==> src/rtl/alu_pkg.sv <==
// Shared definitions for the RV32I execute-stage ALU: control width and the
// funct3-style operation encoding.
package alu_pkg;

  localparam int unsigned ALU_CTRL_WIDTH = 3;

  typedef enum logic [ALU_CTRL_WIDTH-1:0] {
    ALU_ADD  = 3'd0,
    ALU_SLL  = 3'd1,
    ALU_SLT  = 3'd2,
    ALU_SLTU = 3'd3,
    ALU_XOR  = 3'd4,
    ALU_SRL  = 3'd5,
    ALU_OR   = 3'd6,
    ALU_AND  = 3'd7
  } alu_op_e;

endpackage

==> src/rtl/alu_shifter.sv <==
// Logarithmic barrel shifter, logical left/right. A left shift is done as a
// right shift on bit-reversed data so only one shifter chain is built.
module alu_shifter #(
  parameter int unsigned WIDTH = 32
) (
  input  logic [WIDTH-1:0]         data_i,
  input  logic [$clog2(WIDTH)-1:0] shamt_i,
  input  logic                     right_i,
  output logic [WIDTH-1:0]         data_o
);

  localparam int unsigned SHW = $clog2(WIDTH);

  function automatic logic [WIDTH-1:0] bit_rev(input logic [WIDTH-1:0] v);
    logic [WIDTH-1:0] r;
    r = '0;
    for (int unsigned i = 0; i < WIDTH; i++) begin
      r[i] = v[WIDTH-1-i];
    end
    return r;
  endfunction

  logic [WIDTH-1:0] stage;

  always_comb begin
    stage = right_i ? data_i : bit_rev(data_i);
    for (int unsigned i = 0; i < SHW; i++) begin
      if (shamt_i[i]) begin
        stage = stage >> (1 << i);
      end
    end
    data_o = right_i ? stage : bit_rev(stage);
  end

endmodule

==> src/rtl/alu.sv <==
// Registered RV32I integer ALU (ADD/SLT/SLTU/XOR/OR/AND), one cycle latency.
// Define ALU_SHIFT_EN to add SLL/SRL; otherwise those codes return zero.
module alu
  import alu_pkg::*;
#(
  parameter int unsigned REG_DATA_WIDTH = 32
) (
  input  logic                      clk,
  input  logic                      nreset,
  input  logic [REG_DATA_WIDTH-1:0] din_0,
  input  logic [REG_DATA_WIDTH-1:0] din_1,
  input  logic [ALU_CTRL_WIDTH-1:0] ctrl,
  output logic [REG_DATA_WIDTH-1:0] result
);

  logic [REG_DATA_WIDTH-1:0] result_d;
  logic [REG_DATA_WIDTH-1:0] result_q;

`ifdef ALU_SHIFT_EN
  logic [REG_DATA_WIDTH-1:0] shift_res;

  // ctrl[2] separates SRL (101) from SLL (001)
  alu_shifter #(
    .WIDTH (REG_DATA_WIDTH)
  ) u_shifter (
    .data_i  (din_0),
    .shamt_i (din_1[$clog2(REG_DATA_WIDTH)-1:0]),
    .right_i (ctrl[2]),
    .data_o  (shift_res)
  );
`endif

  always_comb begin
    result_d = '0;
    case (alu_op_e'(ctrl))
      ALU_ADD:  result_d = din_0 + din_1;
      ALU_SLT:  result_d[0] = $signed(din_0) < $signed(din_1);
      ALU_SLTU: result_d[0] = din_0 < din_1;
      ALU_XOR:  result_d = din_0 ^ din_1;
      ALU_OR:   result_d = din_0 | din_1;
      ALU_AND:  result_d = din_0 & din_1;
`ifdef ALU_SHIFT_EN
      ALU_SLL, ALU_SRL: result_d = shift_res;
`else
      ALU_SLL, ALU_SRL: result_d = '0;
`endif
      default:  result_d = '0;
    endcase
  end

  always_ff @(posedge clk or negedge nreset) begin
    if (!nreset) begin
      result_q <= '0;
    end else begin
      result_q <= result_d;
    end
  end

  assign result = result_q;

endmodule

==> config.mk <==
export PLATFORM = asap7
export DESIGN_NAME = alu
export DESIGN_NICKNAME = d
export VERILOG_FILES = /design/src/rtl/alu_pkg.sv /design/src/rtl/alu_shifter.sv /design/src/rtl/alu.sv
export SDC_FILE = /design/constraint.sdc
export NUM_CORES = 1
export LEC_CHECK = 0
export BUFFER_PORTS_ARGS = -buffer_cell BUFx2_ASAP7_75t_R
export CORE_MARGIN = 2.5
export CORE_UTILIZATION = 35
export CORNER = TC
export DETAILED_ROUTE_END_ITERATION = 12
export GPL_TIMING_DRIVEN = 0
export HOLD_SLACK_MARGIN = 10.0
export PLACE_DENSITY = 0.52
export SLEW_MARGIN = 20
export SYNTH_ARGS = -nofsm -noshare
export SYNTH_HDL_FRONTEND = slang
export SYNTH_HIERARCHICAL = 1
export SYNTH_MINIMUM_KEEP_SIZE = 0
export SYNTH_SLANG_ARGS = --single-unit
==> constraint.sdc <==
# times in ps, capacitances in fF
create_clock -name clk -period 470 [get_ports clk]
set_clock_uncertainty 20 [all_clocks]
set_input_delay 70.5 -clock clk [delete_from_list [all_inputs] [get_ports clk]]
set_output_delay 70.5 -clock clk [all_outputs]
set_load 2 [all_outputs]
==> asap7_excerpts/config.mk <==
# From asap7/config.mk (excerpt)
# The design's config.mk overrides what is set with ?=.
export DONT_USE_CELLS          = *x1p*_ASAP7* *xp*_ASAP7*
export DONT_USE_CELLS          += SDF* ICG*
export IO_PLACER_H             ?= M4
export IO_PLACER_V             ?= M5
export MIN_ROUTING_LAYER       ?= M2
export MIN_CLK_ROUTING_LAYER   ?= M4
export MAX_ROUTING_LAYER       ?= M7
==> asap7_excerpts/tech.lef <==
# From asap7/lef/asap7_tech_1x_201209.lef (excerpt)
LAYER M2
  TYPE ROUTING ;
  DIRECTION HORIZONTAL ;
  WIDTH 0.018 ;
  PITCH 0.045 0.036 ;
END M2
LAYER M3
  TYPE ROUTING ;
  DIRECTION VERTICAL ;
  PITCH 0.036 ;
  WIDTH 0.018 ;
END M3
LAYER M4
  TYPE ROUTING ;
  DIRECTION HORIZONTAL ;
  PITCH 0.048 ;
  WIDTH 0.024 ;
END M4
LAYER M5
  TYPE ROUTING ;
  DIRECTION VERTICAL ;
  PITCH 0.048 ;
  WIDTH 0.024 ;
END M5
LAYER M6
  TYPE ROUTING ;
  DIRECTION HORIZONTAL ;
  PITCH 0.064 ;
  WIDTH 0.032 ;
END M6
LAYER M7
  TYPE ROUTING ;
  DIRECTION VERTICAL ;
  PITCH 0.064 ;
  WIDTH 0.032 ;
  TYPE ROUTING ;
  DIRECTION VERTICAL ;
END M7
# From asap7/lef/asap7sc7p5t_28_R_1x_220121a.lef (excerpt)
SITE asap7sc7p5t
  CLASS CORE ;
  SIZE 0.054 BY 0.270 ;
END asap7sc7p5t
==> asap7_excerpts/setRC.tcl <==
# From asap7/setRC.tcl (excerpt)
# kohm/um and fF/um, for estimates until the routed wires are extracted.
set_layer_rc -layer M2 -resistance 4.62311E-02 -capacitance 1.84542E-01
set_layer_rc -layer M3 -resistance 3.63251E-02 -capacitance 1.53955E-01
set_layer_rc -layer M4 -resistance 2.03083E-02 -capacitance 1.89434E-01
set_layer_rc -layer M5 -resistance 1.93005E-02 -capacitance 1.71593E-01
set_layer_rc -layer M6 -resistance 1.18619E-02 -capacitance 1.76146E-01
set_layer_rc -layer M7 -resistance 1.25311E-02 -capacitance 1.47030E-01
set_wire_rc -signal -resistance 3.23151E-02 -capacitance 1.73323E-01
set_wire_rc -clock -resistance 5.13971E-02 -capacitance 1.44549E-01
==> asap7_excerpts/cells.lib <==
/* Excerpt of the cell library that the flow read, with its values unchanged. Cells: for some kinds
   of gate, the type with the most instances after synthesis. It also covers part of the worst setup
   path after layout. Delay tables are given for some arcs of that path. Where several tables fit an
   arc's edges, the slowest sets its delay; tables that set no delay on this path are left out.
   Further tables are examples, with their first few index points only. All files have the units and
   conditions of the first. Other cells, attributes and tables are omitted. */
/* asap7/lib/NLDM/asap7sc7p5t_AO_RVT_TT_nldm_211120.lib.gz */
library (asap7sc7p5t_AO_RVT_TT_nldm_211120) {
  delay_model : table_lookup;
  capacitive_load_unit (1,ff);
  leakage_power_unit : "1pW";
  time_unit : "1ps";
  voltage_unit : "1V";
  nom_temperature : 25;
  nom_voltage : 0.7;
  operating_conditions (PVT_0P7V_25C) {
    process : 1;
    temperature : 25;
    voltage : 0.7;
  }
  cell (AO21x1_ASAP7_75t_R) {
    area : 0.08748;
    leakage_power () {
      value : 121.333;
    }
    pin (Y) {
      direction : output;
      function : "(A1 * A2) + (B)";
    }
    pin (A1) {
      direction : input;
      capacitance : 0.556025;
    }
    pin (A2) {
      direction : input;
      capacitance : 0.57002;
    }
    pin (B) {
      direction : input;
      capacitance : 0.570737;
    }
  }
}
/* asap7/lib/NLDM/asap7sc7p5t_INVBUF_RVT_TT_nldm_220122.lib.gz */
library (asap7sc7p5t_INVBUF_RVT_TT_nldm_211120) {
  cell (INVx1_ASAP7_75t_R) {
    area : 0.04374;
    leakage_power () {
      value : 51.1588;
    }
    pin (Y) {
      direction : output;
      function : "!A";
    }
    pin (A) {
      direction : input;
      capacitance : 0.619928;
    }
  }
}
/* asap7/lib/NLDM/asap7sc7p5t_SIMPLE_RVT_TT_nldm_211120.lib.gz */
library (asap7sc7p5t_SIMPLE_RVT_TT_nldm_211120) {
  lu_table_template (delay_template_7x7_x1) {
    variable_1 : input_net_transition;
    variable_2 : total_output_net_capacitance;
  }
  power_lut_template (power_template_7x7_x1) {
    variable_1 : input_transition_time;
    variable_2 : total_output_net_capacitance;
  }
  cell (AND2x2_ASAP7_75t_R) {
    area : 0.08748;
    leakage_power () {
      value : 149.786;
    }
    pin (Y) {
      direction : output;
      function : "(A * B)";
      timing () {
        related_pin : "B";
        timing_sense : positive_unate;
        timing_type : combinational;
        cell_fall (delay_template_7x7_x1) {
          index_1 ("5, 10, 20, 40, 80, 160, 320");
          index_2 ("1.44, 2.88, 5.76, 11.52, 23.04, 46.08, 92.16");
          values ( \
            "19.0076, 22.1021, 27.4, 37.0981, 55.9564, 93.4625, 168.359", \
            "20.6979, 23.8095, 29.1045, 38.8141, 57.6798, 95.1968, 170.106", \
            "24.3725, 27.4639, 32.7735, 42.4365, 61.305, 98.8263, 173.737", \
            "30.8326, 34.0313, 39.3245, 49.0644, 67.8802, 105.382, 180.273", \
            "39.9316, 43.3393, 48.9381, 58.8166, 77.7734, 115.191, 190.062", \
            "52.7046, 56.5145, 62.5248, 72.6568, 91.5942, 129.17, 203.843", \
            "70.514, 74.9035, 81.5415, 92.181, 111.274, 148.692, 223.792" \
          );
        }
      }
    }
    pin (A) {
      direction : input;
      capacitance : 0.483326;
    }
    pin (B) {
      direction : input;
      capacitance : 0.526322;
    }
  }
  cell (MAJx2_ASAP7_75t_R) {
    area : 0.13122;
    leakage_power () {
      value : 196.641;
    }
    pin (Y) {
      direction : output;
      function : "(A * B) + (A * C) + (B * C)";
      timing () {
        related_pin : "C";
        timing_sense : positive_unate;
        timing_type : combinational;
        when : "(!A * B)";
        cell_fall (delay_template_7x7_x1) {
          index_1 ("5, 10, 20, 40, 80, 160, 320");
          index_2 ("1.44, 2.88, 5.76, 11.52, 23.04, 46.08, 92.16");
          values ( \
            "27.1026, 30.654, 36.5086, 46.7065, 65.8418, 103.434, 178.365", \
            "28.7274, 32.2831, 38.1369, 48.3379, 67.4714, 105.066, 179.999", \
            "31.6061, 35.1627, 41.0159, 51.2183, 70.3566, 107.958, 182.889", \
            "36.8218, 40.3671, 46.2383, 56.4334, 75.5673, 113.171, 188.101", \
            "44.6411, 48.3506, 54.463, 64.8294, 84.0649, 121.66, 196.604", \
            "55.4399, 59.5234, 65.8787, 76.5576, 95.9765, 133.694, 208.677", \
            "70.453, 75.0153, 81.9651, 93.1067, 112.764, 150.518, 225.639" \
          );
        }
      }
      internal_power () {
        related_pin : "C";
        when : "(!A * B)";
        rise_power (power_template_7x7_x1) {
          index_1 ("5, 10, 20");
          index_2 ("1.44, 2.88, 5.76");
          values ( \
            "0.134855, 0.141295, 0.148989", \
            "0.130195, 0.136886, 0.145127", \
            "0.124553, 0.13, 0.137294" \
          );
        }
      }
    }
    pin (A) {
      direction : input;
      capacitance : 0.597618;
    }
    pin (B) {
      direction : input;
      capacitance : 1.12771;
    }
    pin (C) {
      direction : input;
      capacitance : 0.95901;
    }
  }
}
* Cells and area after synthesis, for the excerpt's cell types *
cells by type
  cell type         number  area of all instances (sq um)
  INVx1             89      3.893
  AO21x1            74      6.474
  AND2x2            56      4.899
  MAJx2             51      6.692
  other types (28)  314     43.069
  all cells         584     65.027

* Cell delays on the worst setup path of the routed design *
Extracted parasitics: loads include the wires, and delays are computed at the effective capacitance, not at the whole load.

launch
  path kind = input port to flip-flop
  arrival at the input port = 70.5 ps

arc by arc
  cell type  pins       transitions   wire delay to the input (ps)  input slew (ps)  fanout  load (fF)  arc delay (ps)  arrival at the output (ps)
  BUFx2      A to Y     fall to fall  0.1                           0.2              7       4.81       23.0            93.6
  AND2x2     B to Y     fall to fall  0.7                           22.0             2       2.29       26.8            121.1
  FAx1       CI to CON  fall to rise  0.1                           13.0             1       0.77       21.4            142.6
  INVx1      A to Y     rise to fall  0.1                           36.7             3       2.43       21.5            164.2
  MAJx2      C to Y     fall to fall  0.1                           25.1             2       1.43       32.9            197.2
  OA211x2    A2 to Y    fall to fall  0.1                           12.3             2       1.30       33.1            230.4
  OA211x2    A1 to Y    fall to fall  0.1                           14.8             3       2.54       36.9            267.5
  AO21x1     A2 to Y    fall to fall  0.3                           19.5             3       2.29       29.2            297.0
  AO221x1    A2 to Y    fall to fall  0.2                           20.6             4       3.59       44.9            342.1
  AO21x2     A1 to Y    fall to fall  0.6                           32.4             5       5.56       41.0            383.7
  XOR2x2     A to Y     fall to rise  0.7                           26.7             1       0.86       37.3            421.6
  AO21x1     A2 to Y    rise to rise  0.1                           10.2             1       0.67       18.2            439.8

at the end point
  data arrival time = 439.9 ps
  data required time = 490.1 ps
  path slack = 50.2 ps

==> flow_metrics.py <==
metrics = {
    "status": {
        "outcome": "finished, final reports clean",
    },
    "die": {
        "die_area_um2": 347,
        "ioPinCount": 101,
        "core_area_um2": 179,
        "rows": 49,
        "initial_utilization": 0.363,
        "die_height_um": 18.6,
        "chipWidth_um": 18.6,
    },
    "worst_setup_path": {
        "start_kind": "input port",
        "worstPathRequired_ps": 490,
        "cp-end-kind": "flip-flop",
        "critPathArrivalTime_ps": 440,
        "worstSetupPathType": "input port to flip-flop",
        "worst_path_max_delay_cell": "AO221x1",
        "path_cells": "BUFx2, AND2x2, FAx1, INVx1, MAJx2, OA211x2, OA211x2, AO21x1, AO221x1, AO21x2, XOR2x2, AO21x1",
        "critPathMaxFanout": 7,
        "critical-path-max-stage-delay_ps": 45,
    },
    "detailed_routing": {
        "dr_wl_m4_um": 199,
        "drt-total-wl_um": 1910,
        "drt_iter0_drc": 235,
        "dr.pass1.iters": 4,
        "wl_m2_um": 765,
        "vias": 5676,
        "avgViaCountPerCell": 7.05,
        "drc_errors": 0,
        "avgRoutedWirePerCell_um": 2.37,
        "wl_m3_um": 823,
        "ant_nets": 0,
    },
    "sta": {
        "tightest_slew_ps": 149,
        "hold_violations": 0,
        "clock.fmax_ghz": 2.38,
        "period_share": 0.893,
        "post-route-min-period_ps": 420,
        "rsz0062_at_grt": "no",
        "maxSlewHeadroom": 0.534,
        "setup_viol": 0,
        "finalMaxSlewViolations": 0,
        "finalSetupTns_ps": 0,
    },
    "clock_network": {
        "numCtsBuffers": 5,
        "cts_htree_levels": 2,
        "root_buffer": "BUFx4",
        "cts_resized": 0,
        "clk_path_buf_depth": 2,
        "cts_tree": "built",
        "cts_setup_buffers": 0,
        "clkTransAtPathRegs_ps": 21,
        "clock_sinks": 32,
        "cts-hold-fix-buffers": 0,
    },
    "logic_synthesis": {
        "synth_cell_type_count": 32,
        "ys.flop_type": "DFFASRHQNx1",
        "synth.avg_cell_area_um2": 0.111,
        "ys_warn_count": 32,
        "ys_seq_area_frac": 0.187,
        "ys_async_sr_fraction": 1.00,
        "synthCells": 584,
        "synth.cell_area_um2": 65.0,
        "ys_seq_elements": 32,
    },
    "power_and_ir_drop": {
        "swShare": 0.399,
        "p_comb_frac": 0.587,
        "max-vdd-ir-drop_uv": 1120,
        "p_seq_frac": 0.222,
        "p_leak_uw": 0.0541,
        "powerDensity_mw_per_mm2": 4140,
        "p_int_uw": 189,
        "power_frac_clock": 0.192,
        "p_sw_uw": 126,
    },
    "hold_path": {
        "hold_path_class": "input port to async pin",
    },
    "place": {
        "dp_hpwl_um": 1530,
        "io_buffers": 84,
        "gp_congestion": 0.560,
    },
    "layout": {
        "final_core_util": 0.425,
        "drive_gt1_frac": 0.457,
        "mostFrequentLayoutCells": "BUFx2 (112), INVx1 (89), AO21x1 (74)",
        "final_common_cell": "BUFx2",
        "num_antenna_cells": 0,
        "largest_reg_flops": 32,
        "final_nets": 776,
        "syn2layout_area_growth_pct": 17.2,
    },
    "global_route": {
        "grt_max_degree": 33,
        "grt_pass1_wl_um": 2840,
        "grt-ovfl-total": 0,
        "grt_pass1_vias": 5223,
        "track_usage": 0.0651,
    },
    "run": {
        "maxCapViolations": 0,
    },
}
-- cell usage after synthesis, types with 2 or more instances --
cell	count	share of area
AND2x2	56	0.075
AND3x1	24	0.032
AND4x1	7	0.011
AO21x1	74	0.10
AO221x1	4	0.0090
AO22x1	5	0.010
AO32x1	25	0.045
AOI211x1	3	0.0081
AOI21x1	12	0.022
BUFx2	26	0.029
BUFx3	2	0.0027
DFFASRHQNx1	32	0.19
INVx1	89	0.060
MAJx2	51	0.10
NAND2x1	22	0.030
NOR2x1	17	0.023
OA211x2	20	0.036
OA21x2	16	0.025
OAI21x1	13	0.023
OR2x2	15	0.020
OR3x1	15	0.020
OR4x1	7	0.011
XNOR2x2	4	0.0099
XOR2x2	37	0.091
-- power by group through the flow --
stage                     Sequential [uW]  Clock [uW]  Combinational, uW
final                                69.8        60.4                185
after global placement               71.5           0                185
after global routing                 70.2        64.8                195
after detailed placement             71.5           0                185
after CTS                            69.9        62.1                186
after floorplan                      71.3           0                142
-- logic make-up (layout without fill, tap and decap cells) --
kind of cell             Yosys count  in the layout  share of synthesized area
AO/OA/AOI/OAI                    176            176                      0.288
AND/OR/NAND/NOR                  164            164                      0.224
buffers and inverters            118            210                     0.0935
adder cells (fa/ha/maj)           52             52                      0.106
XOR/XNOR                          41             41                      0.101
flip-flops                        32             32                      0.187
other                              1             32                   0.000673
-- routing by layer --
metal / up-vias / track usage / share of wire
M7: - / 0 / 0
M3: 297 / 0.117 / 0.43
M2: 3077 / 0.146 / 0.40
M4: 71 / 0.0302 / 0.10
M6: 0 / 0 / 0
M1: 2231 / - / -
M5: 0 / 0.0269 / 0.063
-- stage by stage --
stage,cells,total power (uW),setup slack [ps],instance area (um^2),hold slack (ps)
5_1_grt,805,330,42.1,76.2,17.3
2_1_floorplan,615,213,49.4,66.4,29.3
3_3_place_gp,797,256,-6.26,75.4,82.0
6_report,805,315,50.2,76.2,16.0
4_1_cts,805,318,54.6,76.2,17.5
3_5_place_dp,797,257,-7.43,75.4,82.7
-- worst max-delay path by stage --
stage / from / to / slack (ps) / cells after the start
after floorplan: din_0[0] / result[22] / 49 / 11
after global placement: din_1[0] / result[22] / -6 / 12
after detailed placement: din_1[0] / result[22] / -7 / 12
after CTS: din_1[0] / result[22] / 55 / 12
after global routing: din_1[0] / result[22] / 42 / 12
final: din_1[0] / result[22] / 50 / 12
-- layout make-up --
| class | instances | area, um^2 |
|---|---|---|
| plain buffers | 29 | 2.19 |
| clock buffers | 8 | 0.831 |
| fillers | 1023 | 103 |
| inverters | 89 | 3.89 |
| multi-input cells | 433 | 46.8 |
| flip-flops and latches | 32 | 12.1 |
| well taps | 98 | 2.86 |
| tie cells | 32 | 1.40 |
| repair buffers | 84 | 6.12 |
-- worst max-delay path: cells and delay by family --
| kind | cells | cell delay [ps] |
|---|---|---|
| xor gates and xnor gates | 1 | 37 |
| AOI/OAI and AO/OA | 6 | 203 |
| buffers and inverters | 2 | 45 |
| adders and majority gates | 2 | 54 |
| and+or+nand+nor | 1 | 27 |
Note: power is estimated with default switching activity, not from simulation.
